Note: the PDK is modified. The flow below ran on IHP SG13G2 with a modified .lib file, in which the cells' delays, pin capacitances and power were randomly rescaled. The results are therefore not those of the original IHP SG13G2. The other PDK files (.lef, .gds, wire RC) are unchanged.

## src/rtl/mem_arb_pkg.sv

```systemverilog
// Shared types for the memory-port arbiter: FSM states, requester ids and
// the default ready-timeout.
package mem_arb_pkg;

    typedef enum logic [2:0] {
        IDLE,
        MAR,
        WDATA,
        ACCESS,
        RESP
    } state_t;

    typedef enum logic {
        PORT_FETCH,
        PORT_DATA
    } port_t;

    localparam int unsigned DEFAULT_TIMEOUT = 16;

endpackage

```

## src/rtl/mem_port_arbiter_rr.sv

```systemverilog
// Two-requester round-robin picker; remembers which port was served last
// so a tie goes to the other port.
module rr_arb2
    import mem_arb_pkg::*;
(
    input  logic  clk,
    input  logic  rst,
    input  logic  req_f_i,
    input  logic  req_d_i,
    input  logic  update_i,
    input  port_t served_i,
    output logic  gnt_valid_o,
    output port_t gnt_port_o
);

    port_t last_q;

    always_ff @(posedge clk or posedge rst) begin
        if (rst) begin
            last_q <= PORT_DATA;
        end else if (update_i) begin
            last_q <= served_i;
        end
    end

    always_comb begin
        gnt_valid_o = req_f_i | req_d_i;
        gnt_port_o  = PORT_FETCH;
        if (req_f_i && req_d_i) begin
            gnt_port_o = (last_q == PORT_DATA) ? PORT_FETCH : PORT_DATA;
        end else if (req_d_i) begin
            gnt_port_o = PORT_DATA;
        end
    end

endmodule

```

## src/rtl/mem_port_arbiter.sv

```systemverilog
// Shares one MAR/MDR memory path between instruction fetch and load/store,
// sequencing memory_control strobes and returning data with a done pulse.
module mem_port_arbiter
    import mem_arb_pkg::*;
#(
    parameter int unsigned TIMEOUT_CYC = DEFAULT_TIMEOUT,
    parameter int unsigned DW          = 16,
    parameter int unsigned AW          = 16
) (
    input  logic          clk,
    input  logic          rst,
    input  logic          f_req,
    input  logic [AW-1:0] f_addr,
    output logic          f_done,
    output logic [DW-1:0] f_rdata,
    input  logic          d_req,
    input  logic          d_we,
    input  logic [AW-1:0] d_addr,
    input  logic [DW-1:0] d_wdata,
    output logic          d_done,
    output logic [DW-1:0] d_rdata,
    output logic [DW-1:0] mc_from_bus,
    output logic          mc_ld_mar,
    output logic          mc_ld_mdr,
    output logic          mc_mio_en,
    output logic          mc_rw,
    input  logic [DW-1:0] mc_bus_out,
    input  logic          mc_ready,
    output logic          busy,
    output logic          timeout_err
);

    localparam int unsigned CW = $clog2(TIMEOUT_CYC) + 1;

    state_t        state_q;
    port_t         port_q;
    logic          we_q;
    logic [AW-1:0] addr_q;
    logic [DW-1:0] wdata_q;
    logic [CW-1:0] cnt_q;
    logic          to_q;
    logic [DW-1:0] f_rdata_q;
    logic [DW-1:0] d_rdata_q;

    logic          gnt_valid;
    port_t         gnt_port;
    logic          in_resp;
    logic          take_rdata;
    logic [DW-1:0] rdata_resp;

    rr_arb2 u_rr (
        .clk        (clk),
        .rst        (rst),
        .req_f_i    (f_req),
        .req_d_i    (d_req),
        .update_i   (in_resp),
        .served_i   (port_q),
        .gnt_valid_o(gnt_valid),
        .gnt_port_o (gnt_port)
    );

    assign in_resp    = (state_q == RESP);
    assign take_rdata = in_resp && (!we_q || to_q);
    assign rdata_resp = to_q ? '0 : mc_bus_out;

    always_ff @(posedge clk or posedge rst) begin
        if (rst) begin
            state_q   <= IDLE;
            port_q    <= PORT_DATA;
            we_q      <= 1'b0;
            addr_q    <= '0;
            wdata_q   <= '0;
            cnt_q     <= '0;
            to_q      <= 1'b0;
            f_rdata_q <= '0;
            d_rdata_q <= '0;
        end else begin
            case (state_q)
                IDLE: begin
                    if (gnt_valid) begin
                        port_q  <= gnt_port;
                        we_q    <= (gnt_port == PORT_DATA) && d_we;
                        addr_q  <= (gnt_port == PORT_DATA) ? d_addr : f_addr;
                        wdata_q <= d_wdata;
                        to_q    <= 1'b0;
                        state_q <= MAR;
                    end
                end
                MAR: begin
                    cnt_q   <= '0;
                    state_q <= we_q ? WDATA : ACCESS;
                end
                WDATA: begin
                    cnt_q   <= '0;
                    state_q <= ACCESS;
                end
                ACCESS: begin
                    if (mc_ready) begin
                        state_q <= RESP;
                    end else if (cnt_q == CW'(TIMEOUT_CYC - 1)) begin
                        to_q    <= 1'b1;
                        state_q <= RESP;
                    end else begin
                        cnt_q <= cnt_q + CW'(1);
                    end
                end
                RESP: begin
                    if (take_rdata) begin
                        if (port_q == PORT_FETCH) f_rdata_q <= rdata_resp;
                        else                      d_rdata_q <= rdata_resp;
                    end
                    state_q <= IDLE;
                end
                default: state_q <= IDLE;
            endcase
        end
    end

    // Read data is presented through during RESP so it is valid alongside done.
    always_comb begin
        f_rdata = f_rdata_q;
        d_rdata = d_rdata_q;
        if (take_rdata && port_q == PORT_FETCH) f_rdata = rdata_resp;
        if (take_rdata && port_q == PORT_DATA)  d_rdata = rdata_resp;
    end

    always_comb begin
        mc_from_bus = '0;
        mc_ld_mar   = 1'b0;
        mc_ld_mdr   = 1'b0;
        mc_mio_en   = 1'b0;
        mc_rw       = 1'b0;
        case (state_q)
            MAR: begin
                mc_from_bus = DW'(addr_q);
                mc_ld_mar   = 1'b1;
            end
            WDATA: begin
                mc_from_bus = wdata_q;
                mc_ld_mdr   = 1'b1;
            end
            ACCESS: begin
                mc_mio_en = 1'b1;
                mc_rw     = we_q;
                mc_ld_mdr = !we_q && mc_ready;
            end
            default: ;
        endcase
    end

    assign busy        = (state_q != IDLE);
    assign f_done      = in_resp && (port_q == PORT_FETCH);
    assign d_done      = in_resp && (port_q == PORT_DATA);
    assign timeout_err = in_resp && to_q;

endmodule

```

## config.mk

```make
export PLATFORM = ihp-sg13g2
export DESIGN_NAME = mem_port_arbiter
export DESIGN_NICKNAME = d
export VERILOG_FILES = /design/src/rtl/mem_arb_pkg.sv /design/src/rtl/mem_port_arbiter_rr.sv /design/src/rtl/mem_port_arbiter.sv
export SDC_FILE = /design/constraint.sdc
export NUM_CORES = 1
export LEC_CHECK = 0
export BUFFER_PORTS_ARGS = -buffer_cell sg13g2_buf_2
export CAP_MARGIN = 20
export CORE_UTILIZATION = 28
export CTS_CLUSTER_SIZE = 6
export DETAILED_ROUTE_END_ITERATION = 8
export LIB_FILES = /design/modified/sg13g2_stdcell_typ_1p20V_25C.lib
export MAX_ROUTING_LAYER = Metal4
export PLACE_DENSITY = 0.59
export SYNTH_ARGS = -nofsm -noshare
export SYNTH_HDL_FRONTEND = slang
export SYNTH_HIERARCHICAL = 1
export SYNTH_SLANG_ARGS = --single-unit
```

## constraint.sdc

```tcl
create_clock -name clk -period 4 [get_ports clk]
set_input_delay 1.2 -clock clk [delete_from_list [all_inputs] [get_ports clk]]
set_output_delay 1.2 -clock clk [all_outputs]
set_load 0.1 [all_outputs]
```

## ihp-sg13g2_excerpts/config.mk

```make
# From ihp-sg13g2/config.mk (excerpt)
# A value set with ?= is a default, which the design's own settings replace.
export DONT_USE_CELLS += \
sg13g2_lgcp_1 \
sg13g2_sighold \
sg13g2_slgcp_1 \
sg13g2_dfrbp_2
export IO_PLACER_V ?= Metal2
export IO_PLACER_H ?= Metal3
export CORE_MARGIN ?= 17.5
export PLACE_DENSITY ?= 0.65
export MIN_ROUTING_LAYER    ?= Metal2
export MAX_ROUTING_LAYER    ?= Metal5
```

## ihp-sg13g2_excerpts/tech.lef

```lef
# From ihp-sg13g2/lef/sg13g2_tech.lef (excerpt)
LAYER Metal1
  TYPE ROUTING ;
  DIRECTION HORIZONTAL ;
  PITCH 0.42 ;
  WIDTH 0.16 ;
END Metal1
LAYER Metal2
  TYPE ROUTING ;
  DIRECTION VERTICAL ;
  PITCH 0.48 ;
  WIDTH 0.20 ;
END Metal2
LAYER Metal3
  TYPE ROUTING ;
  DIRECTION HORIZONTAL ;
  PITCH 0.42 ;
  WIDTH 0.20 ;
END Metal3
LAYER Metal4
  TYPE ROUTING ;
  DIRECTION VERTICAL ;
  PITCH 0.48 ;
  WIDTH 0.20 ;
END Metal4
LAYER Metal5
  TYPE ROUTING ;
  DIRECTION HORIZONTAL ;
  PITCH 0.42 ;
  WIDTH 0.20 ;
END Metal5
# From ihp-sg13g2/lef/sg13g2_stdcell.lef (excerpt)
SITE CoreSite
  CLASS CORE ;
  SIZE 0.48 BY 3.78 ;
END CoreSite
```

## ihp-sg13g2_excerpts/setRC.tcl

```tcl
# From ihp-sg13g2/setRC.tcl (excerpt)
# kohm/um and pF/um, for estimates until the routed wires are extracted.
set_layer_rc -layer Metal2 -resistance 2.53519E-03 -capacitance 1.69121E-04
set_layer_rc -layer Metal3 -resistance 1.54329E-03 -capacitance 1.82832E-04
set_layer_rc -layer Metal4 -resistance 6.31424E-04 -capacitance 1.66454E-04
set_layer_rc -layer Metal5 -resistance 6.84051E-04 -capacitance 8.57431E-05
set_wire_rc -signal -resistance 2.07259E-03 -capacitance 1.73072E-04
set_wire_rc -clock -resistance 2.48603E-03 -capacitance 1.44812E-04
```

## ihp-sg13g2_excerpts/modified/cells.lib

```liberty
/* modified .lib: these are not the original PDK's values */
/* An excerpt, not the whole library; the values are the modified ones that the flow read. It holds,
   for a selection of cell families, the type with the most instances after synthesis. Some cells of
   the worst setup path after layout are included. Delay tables are given for some arcs of that
   path, cut to the rows and columns near its slews and loads. Of an arc's conditions, only those
   that set its delay on the path are kept. The other tables are samples, cut to their first index
   points. Everything else is left out. */
/* /design/modified/sg13g2_stdcell_typ_1p20V_25C.lib (modified) */
library (sg13g2_stdcell_typ_1p20V_25C) {
  delay_model : table_lookup;
  capacitive_load_unit (1,pf);
  leakage_power_unit : "1pW";
  time_unit : "1ns";
  voltage_unit : "1V";
  nom_voltage : 1.2;
  power_lut_template (POWER_7x7ds1) {
    variable_1 : input_transition_time;
    variable_2 : total_output_net_capacitance;
  }
  lu_table_template (TIMING_DELAY_7x7ds1) {
    variable_1 : input_net_transition;
    variable_2 : total_output_net_capacitance;
  }
  power_lut_template (passive_POWER_7x1ds1) {
    variable_1 : input_transition_time;
  }
  cell (sg13g2_a21oi_1) {
    area : 9.072;
    cell_leakage_power : 106.464;
    pin (Y) {
      direction : "output";
      function : "!((A1*A2)+B1)";
      timing () {
        related_pin : "A1";
        timing_sense : negative_unate;
        timing_type : combinational;
        cell_rise (TIMING_DELAY_7x7ds1) {
          index_1 ("0.0186, 0.0966");
          index_2 ("0.001, 0.0234");
          values ( \
            "0.0600451, 0.22874", \
            "0.0929892, 0.270287" \
          );
        }
      }
    }
    pin (A1) {
      direction : "input";
      capacitance : 0.0029235;
    }
    pin (A2) {
      direction : "input";
      capacitance : 0.00295801;
    }
    pin (B1) {
      direction : "input";
      capacitance : 0.00279194;
    }
  }
  cell (sg13g2_and2_1) {
    area : 9.072;
    cell_leakage_power : 132.106;
    pin (X) {
      direction : "output";
      function : "(A*B)";
      timing () {
        related_pin : "A";
        timing_sense : positive_unate;
        timing_type : combinational;
        cell_rise (TIMING_DELAY_7x7ds1) {
          index_1 ("0.0186, 0.0966, 0.174");
          index_2 ("0.001, 0.0234");
          values ( \
            "0.0603307, 0.122925", \
            "0.0896234, 0.153103", \
            "0.108846, 0.173077" \
          );
        }
      }
    }
    pin (A) {
      direction : "input";
      capacitance : 0.00251713;
    }
    pin (B) {
      direction : "input";
      capacitance : 0.00251076;
    }
  }
  cell (sg13g2_buf_1) {
    area : 7.2576;
    cell_leakage_power : 66.1902;
    pin (X) {
      direction : "output";
      function : "A";
      timing () {
        related_pin : "A";
        timing_sense : positive_unate;
        timing_type : combinational;
        cell_fall (TIMING_DELAY_7x7ds1) {
          index_1 ("0.0966, 0.174");
          index_2 ("0.0648, 0.108");
          values ( \
            "0.262668, 0.370177", \
            "0.286849, 0.394314" \
          );
        }
      }
    }
    pin (A) {
      direction : "input";
      capacitance : 0.00248973;
    }
  }
  cell (sg13g2_buf_2) {
    area : 9.072;
    pin (X) {
      direction : "output";
      function : "A";
      timing () {
        related_pin : "A";
        timing_sense : positive_unate;
        timing_type : combinational;
        cell_rise (TIMING_DELAY_7x7ds1) {
          index_1 ("0.0186, 0.0966, 0.174");
          index_2 ("0.0468, 0.078, 0.1296");
          values ( \
            "0.141346, 0.190363, 0.270948", \
            "0.18449, 0.233453, 0.313982", \
            "0.21328, 0.262319, 0.342947" \
          );
        }
      }
    }
    pin (A) {
      direction : "input";
      capacitance : 0.00288119;
    }
  }
  cell (sg13g2_dfrbpq_1) {
    area : 48.9888;
    cell_leakage_power : 505.411;
    pin (Q) {
      direction : "output";
      function : "IQ";
      timing () {
        related_pin : "CLK";
        timing_sense : non_unate;
        timing_type : rising_edge;
        cell_rise (TIMING_DELAY_7x7ds1) {
          index_1 ("0.0186, 0.0966, 0.174");
          index_2 ("0.0234, 0.039");
          values ( \
            "0.376645, 0.450282", \
            "0.441493, 0.515328", \
            "0.484925, 0.558741" \
          );
        }
      }
    }
    pin (CLK) {
      direction : "input";
      capacitance : 0.00271429;
      internal_power () {
        rise_power (passive_POWER_7x1ds1) {
          index_1 ("0.0186, 0.0966");
          values ( \
            "0.0107154, 0.0103407" \
          );
        }
      }
    }
    pin (D) {
      direction : "input";
      capacitance : 0.00139123;
    }
    pin (RESET_B) {
      direction : "input";
      capacitance : 0.00498493;
    }
    ff (IQ,IQN) {
      clear : "RESET_B'";
      clocked_on : "CLK";
      next_state : "D";
    }
  }
  cell (sg13g2_inv_1) {
    area : 5.4432;
    cell_leakage_power : 51.0326;
    pin (Y) {
      direction : "output";
      function : "!(A)";
    }
    pin (A) {
      direction : "input";
      capacitance : 0.00395708;
    }
  }
  cell (sg13g2_inv_2) {
    area : 7.2576;
    pin (Y) {
      direction : "output";
      function : "!(A)";
      timing () {
        related_pin : "A";
        timing_sense : negative_unate;
        timing_type : combinational;
        cell_fall (TIMING_DELAY_7x7ds1) {
          index_1 ("0.174, 0.3294");
          index_2 ("0.001, 0.0468");
          values ( \
            "0.0485473, 0.170845", \
            "0.0609441, 0.22812" \
          );
        }
      }
    }
    pin (A) {
      direction : "input";
      capacitance : 0.00783133;
    }
  }
  cell (sg13g2_mux2_1) {
    area : 18.144;
    cell_leakage_power : 174.901;
    pin (X) {
      direction : "output";
      function : "(!S*A0)+(S*A1)";
      timing () {
        related_pin : "S";
        timing_sense : negative_unate;
        timing_type : combinational;
        when : "(A0 * !A1)";
        cell_rise (TIMING_DELAY_7x7ds1) {
          index_1 ("0.0966, 0.174, 0.3294, 0.6408");
          index_2 ("0.001, 0.0234");
          values ( \
            "0.244135, 0.357863", \
            "0.2781, 0.391785", \
            "0.326308, 0.440097", \
            "0.39297, 0.50715" \
          );
        }
      }
      internal_power () {
        related_pin : "S";
        rise_power (POWER_7x7ds1) {
          index_1 ("0.0186, 0.0966, 0.174");
          index_2 ("0.001, 0.0234");
          values ( \
            "0.00762449, 0.00794419", \
            "0.00754776, 0.00785125", \
            "0.00752155, 0.00776557" \
          );
        }
      }
    }
    pin (A0) {
      direction : "input";
      capacitance : 0.00272494;
    }
    pin (A1) {
      direction : "input";
      capacitance : 0.00282692;
    }
    pin (S) {
      direction : "input";
      capacitance : 0.0049493;
    }
  }
  cell (sg13g2_nand2_1) {
    area : 7.2576;
    cell_leakage_power : 68.2463;
    pin (Y) {
      direction : "output";
      function : "!(A*B)";
    }
    pin (A) {
      direction : "input";
      capacitance : 0.00346312;
    }
    pin (B) {
      direction : "input";
      capacitance : 0.00357374;
    }
  }
  cell (sg13g2_nand3_1) {
    area : 9.072;
    pin (Y) {
      direction : "output";
      function : "!(A*B*C)";
      timing () {
        related_pin : "B";
        timing_sense : negative_unate;
        timing_type : combinational;
        cell_fall (TIMING_DELAY_7x7ds1) {
          index_1 ("0.174, 0.3294, 0.6408");
          index_2 ("0.001, 0.0234");
          values ( \
            "0.122475, 0.323356", \
            "0.151818, 0.391829", \
            "0.192479, 0.502525" \
          );
        }
      }
    }
    pin (A) {
      direction : "input";
      capacitance : 0.00345572;
    }
    pin (B) {
      direction : "input";
      capacitance : 0.00361139;
    }
    pin (C) {
      direction : "input";
      capacitance : 0.003575;
    }
  }
  cell (sg13g2_nor2b_1) {
    area : 9.072;
    cell_leakage_power : 72.9445;
    pin (Y) {
      direction : "output";
      function : "!(A+!B_N)";
      internal_power () {
        related_pin : "B_N";
        rise_power (POWER_7x7ds1) {
          index_1 ("0.0186, 0.0966");
          index_2 ("0.001, 0.0234");
          values ( \
            "0.00392926, 0.00407988", \
            "0.00383953, 0.00403233" \
          );
        }
      }
    }
    pin (A) {
      direction : "input";
      capacitance : 0.0026896;
    }
    pin (B_N) {
      direction : "input";
      capacitance : 0.00208466;
    }
  }
  cell (sg13g2_nor3_2) {
    area : 16.3296;
    pin (Y) {
      direction : "output";
      function : "!(A+B+C)";
      timing () {
        related_pin : "A";
        timing_sense : negative_unate;
        timing_type : combinational;
        cell_rise (TIMING_DELAY_7x7ds1) {
          index_1 ("0.0186, 0.0966");
          index_2 ("0.001, 0.0468");
          values ( \
            "0.110316, 0.433731", \
            "0.149927, 0.476956" \
          );
        }
      }
    }
    pin (A) {
      direction : "input";
      capacitance : 0.00529891;
    }
    pin (B) {
      direction : "input";
      capacitance : 0.00529166;
    }
    pin (C) {
      direction : "input";
      capacitance : 0.0051261;
    }
  }
  cell (sg13g2_o21ai_1) {
    area : 9.072;
    cell_leakage_power : 131.706;
    pin (Y) {
      direction : "output";
      function : "!((A1+A2)*B1)";
      timing () {
        related_pin : "A1";
        timing_sense : negative_unate;
        timing_type : combinational;
        cell_rise (TIMING_DELAY_7x7ds1) {
          index_1 ("0.0186, 0.0966");
          index_2 ("0.001, 0.0234");
          values ( \
            "0.0601573, 0.201264", \
            "0.0858135, 0.230429" \
          );
        }
      }
    }
    pin (A1) {
      direction : "input";
      capacitance : 0.00404586;
    }
    pin (A2) {
      direction : "input";
      capacitance : 0.00400872;
    }
    pin (B1) {
      direction : "input";
      capacitance : 0.00385156;
    }
  }
  cell (sg13g2_or2_1) {
    area : 9.072;
    cell_leakage_power : 78.1286;
    pin (X) {
      direction : "output";
      function : "(A+B)";
      timing () {
        related_pin : "A";
        timing_sense : positive_unate;
        timing_type : combinational;
        cell_rise (TIMING_DELAY_7x7ds1) {
          index_1 ("0.0186, 0.0966, 0.174");
          index_2 ("0.001, 0.0234, 0.039");
          values ( \
            "0.0653854, 0.141916, 0.192298", \
            "0.108495, 0.185632, 0.236076", \
            "0.136297, 0.214442, 0.264838" \
          );
        }
      }
    }
    pin (A) {
      direction : "input";
      capacitance : 0.00308594;
    }
    pin (B) {
      direction : "input";
      capacitance : 0.0028714;
    }
  }
  cell (sg13g2_xor2_1) {
    area : 14.5152;
    cell_leakage_power : 157.094;
    pin (X) {
      direction : "output";
      function : "(A^B)";
      timing () {
        related_pin : "A";
        timing_sense : non_unate;
        timing_type : combinational;
        cell_rise (TIMING_DELAY_7x7ds1) {
          index_1 ("0.0186, 0.0966");
          index_2 ("0.001, 0.0234, 0.039");
          values ( \
            "0.0616625, 0.2002, 0.295085", \
            "0.0917066, 0.234955, 0.330148" \
          );
        }
      }
    }
    pin (A) {
      direction : "input";
      capacitance : 0.00557291;
    }
    pin (B) {
      direction : "input";
      capacitance : 0.00498154;
    }
  }
}
```

Results with the modified .lib:
======== The excerpt's cells in the synthesized netlist ========
instances and area
  cell type                      number  total area (µm²)
  dfrbpq_1                       76      3723.1
  mux2_1                         49      889.1
  nor2b_1                        33      299.4
  inv_1                          26      141.5
  a21oi_1                        23      208.7
  nand2_1                        23      166.9
  o21ai_1                        20      181.4
  buf_1                          10      72.6
  and2_1                         5       45.4
  nand3_1                        4       36.3
  nor3_2                         3       49.0
  buf_2                          3       27.2
  or2_1                          2       18.1
  xor2_1                         1       14.5
  inv_2                          1       7.3
  types not in the excerpt (15)  45      532.8
  total                          324     6413.3

======== Cell delays on the worst setup path of the routed design ========
Extracted parasitics: loads include the wires, and delays are computed at the effective capacitance, not at the whole load.
start of the path
  path kind ............................... flip-flop to output port
  clock arrival at the launching flip-flop .. 0.3389 ns
arc by arc
  cell type  pins      edge in and out  wire delay to the input (ns)  input transition (ns)  fanout  load (pF)  cell delay (ns)
  dfrbpq_1   CLK -> Q  rise -> rise     0.0000                        0.0319                 6       0.0337     0.4360
  inv_2      A -> Y    rise -> fall     0.0006                        0.2412                 4       0.0198     0.1121
  nor3_2     A -> Y    fall -> rise     0.0001                        0.0837                 7       0.0279     0.3351
  nand3_1    B -> Y    rise -> fall     0.0004                        0.3523                 2       0.0075     0.2255
  buf_1      A -> X    fall -> fall     0.0000                        0.1556                 8       0.0698     0.2920
  mux2_1     S -> X    fall -> rise     0.0012                        0.2458                 2       0.0092     0.3421
  buf_2      A -> X    rise -> rise     0.0001                        0.0904                 1       0.1036     0.2689
at the end point
  arrival ................................. 2.3545 ns
  data required time ...................... 2.8000 ns
  slack ................................... 0.4455 ns

Results with the modified .lib:
==> metrics.md <==
| Metric | Value |
|---|---|
| Top-count cell post-synth | `sg13g2_dfrbpq_1` |
| Highest-utilization routing layer at the global route stage | `Metal2` |
| Portion of the post-synthesis area used by sequential elements | `about three fifths` |
| Main area contributors after synthesis | `sg13g2_dfrbpq_1 (58%), sg13g2_mux2_1 (14%), sg13g2_nor2b_1 (4.7%), sg13g2_a21oi_1 (3.3%), sg13g2_o21ai_1 (2.8%)` |
| Area occupied by multi-input gates | `about 2300 um^2` |
| Initial cell density of the core | `between 20% and 30%` |
| Post-route minimum period | `3550 ps` |
| Width of the die | `186 um` |
| Area occupied by registers | `3720 um^2` |
| Measured slew at the worst slew-check pin | `around 380 ps` |
| Library cell occupying the most area in the post-synthesis netlist | `sg13g2_dfrbpq_1` |
| Post-Syn Area per Cell | `about 20 um^2` |
| Antenna violation net count after detailed routing | `0` |
| Row Count | `39` |
| CP Max Fanout | `8` |
| Antenna diode instance count | `0` |
| Most frequent cells after synthesis | `sg13g2_dfrbpq_1 (76), sg13g2_mux2_1 (49), sg13g2_nor2b_1 (33)` |
| H-tree levels | `4` |
| Peak supply drop | `0.00528 V` |
| Aggregate global routing overflow | `0` |
| Register clock-pin slew on the reported worst setup and hold paths | `30 ps` |
| Startpoint of the lowest-slack register-to-register path | `state_q[1]` |
| Number of nets in the synthesized netlist | `between 300 and 400` |
| Number of buffers created by CTS | `17` |
| GRT Metal3 Usage | `under 10%` |
| Clk buf depth | `2` |
| Number of ports placed on the die boundary | `roughly 130` |
| Vias in the first global route | `a little over 3000` |
| Multiplexer fraction of the synthesized cell area | `approximately 14%` |
| PortBufs | `between 100 and 150` |
| Die Footprint | `about 35000 um^2` |
| Number of different library cells in the post-synthesis netlist | `30` |
| Number of max-fanout violations in the final report | `1` |
| Dominant combinational cell family by area after synthesis | `multiplexers` |
| Final #Nets | `~560` |
| Number of gates resized after CTS | `0` |
| Number of clock sinks seen by CTS | `76` |
| Largest net degree at the start of global routing | `17` |
| Category of the worst setup path launch point | `flop` |
| Fmax | `around 280 MHz` |
| Via count | `around 2700` |
| Critical Path RT | `2800 ps` |
| Xor and xnor fraction of the mapped netlist area | `0.226%` |
| Number of remaining DRC errors | `0` |
| CORE AREA | `roughly 22000 um^2` |
| Total wire length after detailed routing | `approximately 14000 um` |
| Unrepaired setup endpoints after global routing | `false` |
| Overall Power | `4040 uW` |
| Avg Vias per Cell | `between 5 and 6` |
| Run status | `finished, violations left` |
| Final Max Tran Viols | `0` |
| Layout Area Growth over Synthesis | `30.5%` |
| Length of the first detailed-routing pass in iterations | `4` |
| Worst min-delay path class | `reg2reg` |
| Detailed Route Iter0 Violations | `108` |
| Launching element of the worst setup path | `state_q[2]` |
| Routability congestion estimate from global placement | `~0.74` |
| Area share of the largest cell type after synthesis | `about 58%` |
| Arrival time of data at the critical path endpoint | `between 2000 and 2500 ps` |
| Buffer cell driving the clock tree root | `sg13g2_buf_8` |
| Simple logic cell fraction of the synthesized area | `12.8%` |
| Area of the mapped netlist | `about 6400 um^2` |
| Wire length of the first global-routing pass | `around 21000 um` |
| Dominant synthesized flop cell | `sg13g2_dfrbpq_1` |
| Post-CTS Repair Setup Buffers | `0` |
| Share of the clock period used by the worst path after layout | `around nine tenths` |
| Fill cell count | `roughly 1400` |
| Count of mapped cells out of synthesis | `between 300 and 400` |
| Internal reg-to-reg setup slack | `roughly 2000 ps` |
| Warning count from the yosys run | `4` |
| Failing checks | `fanout limit` |
| Power per Cell Area | `482 nW/um^2` |
| Normalized max-slew margin | `between 80% and 90%` |
| Worst Hold Launch | `addr_q[9]` |
| Total Neg Setup Slack | `0 ps` |
| Hold buffer count at CTS | `0` |
| Antenna violations before repair | `0` |
| HPWL after DPL | `between 10000 and 15000 um` |
| Global Route Metal2 Usage | `between 10% and 20%` |
| Tap cells | `0` |
| Overall die height | `roughly 190 um` |
| Post-detailed-route wirelength per cell | `28.7 um` |
| Startpoint-to-endpoint class of the critical path | `reg2out` |
| Final Hold Vio Count | `0` |
| Tot GR Track Use | `under 10%` |
| Final setup violation count | `0` |
| Category of the worst setup path capture point | `primary output` |
| Clock tree from TritonCTS | `built` |
| Count of state elements after synthesis | `76` |
| Max-cap violations | `0` |
| Compound-gate portion of the synthesized area | `a little under a tenth` |
| Proportion of layout cells with a drive suffix above 1 | `a little under a third` |
| Source-to-sink clock delay at the later pin of the worst-skew pair | `about 350 ps` |
| Global-route Metal4 utilization | `0%` |
| Worst clock skew on the final layout | `9.44 ps` |
| Leakage Power | `~0.62 uW` |
flip-flops by register name, indices dropped and copies added, names as in the netlist, 3 cells and up:
name and count:
addr_q 16, state_q 3, d_rdata_q 16, cnt_q 5
wdata_q 16, f_rdata_q 16
placed cells by master, fill, tap and decap left out, drive strengths merged, types with 2 or more instances in the layout:
master	instances
nand2b	5
and2	5
inv	27
nor2	8
dfrbpq	76
a22oi	16
nand3	4
buf	182
nor3	5
mux2	49
nor2b	33
a21oi	23
or2	2
o21ai	20
nand2	24
final cells by class:
| class | count | share of cell area [%] |
|---|---|---|
| flip-flops and latches | 76 | 44.5 |
| multi-input cells | 202 | 27.7 |
| repair buffers | 161 | 16.7 |
| clock buffers | 21 | 9.38 |
| inverters | 27 | 1.78 |
critical path: stages (launching register included):
cell and delay (ps):
sg13g2_dfrbpq_1 440, sg13g2_inv_2 110, sg13g2_nor3_2 340, sg13g2_nand3_1 230, sg13g2_buf_1 290, sg13g2_mux2_1 340
sg13g2_buf_2 270
cells by family (layout without fill, tap and decap cells):
family | after synthesis | after routing
flip-flops | 76 | 76
XOR/XNOR | 1 | 1
buffers and inverters | 46 | 209
multiplexers | 49 | 49
AO/OA/AOI/OAI | 61 | 61
AND/OR/NAND/NOR | 91 | 91
stage by stage:
step / hold WS (ps) / instance area [um^2] / utilization (%) / setup WS [ps] / instances
after floorplan: 424 / 6410 / - / 557 / 324
after global placement: 439 / 7590 / 34.1 / 760 / 466
after detailed placement: 445 / 7590 / 34.1 / 746 / 466
after CTS: 462 / 8370 / 37.7 / 371 / 487
after global routing: 474 / 8370 / 37.7 / 215 / 487
final: 454 / 8370 / 37.7 / 446 / 487
path summary, 6_finish.rpt:
kind | end | cells after the start
worst min-delay path | addr_q[9] | 2
worst max-delay path | f_rdata[8] | 6
worst min register to register | addr_q[9] | 2
max in group asynchronous | addr_q[8] | 5
min in group asynchronous | u_rr/last_q | 2
worst max register to register | wdata_q[7] | 6
layer usage:
metal	wire length (um)	share of wire (%)
Metal5	0	0
Metal4	93	0.67
Metal3	7090	51
Metal2	6800	49
power breakdown:
part	switching (uW)	total, uW	internal [uW]
Sequential	107	1570	1460
Clock	255	770	515
Combinational	1330	1700	365
Total	1690	4040	2340
Note: power is estimated with default switching activity, not from simulation.
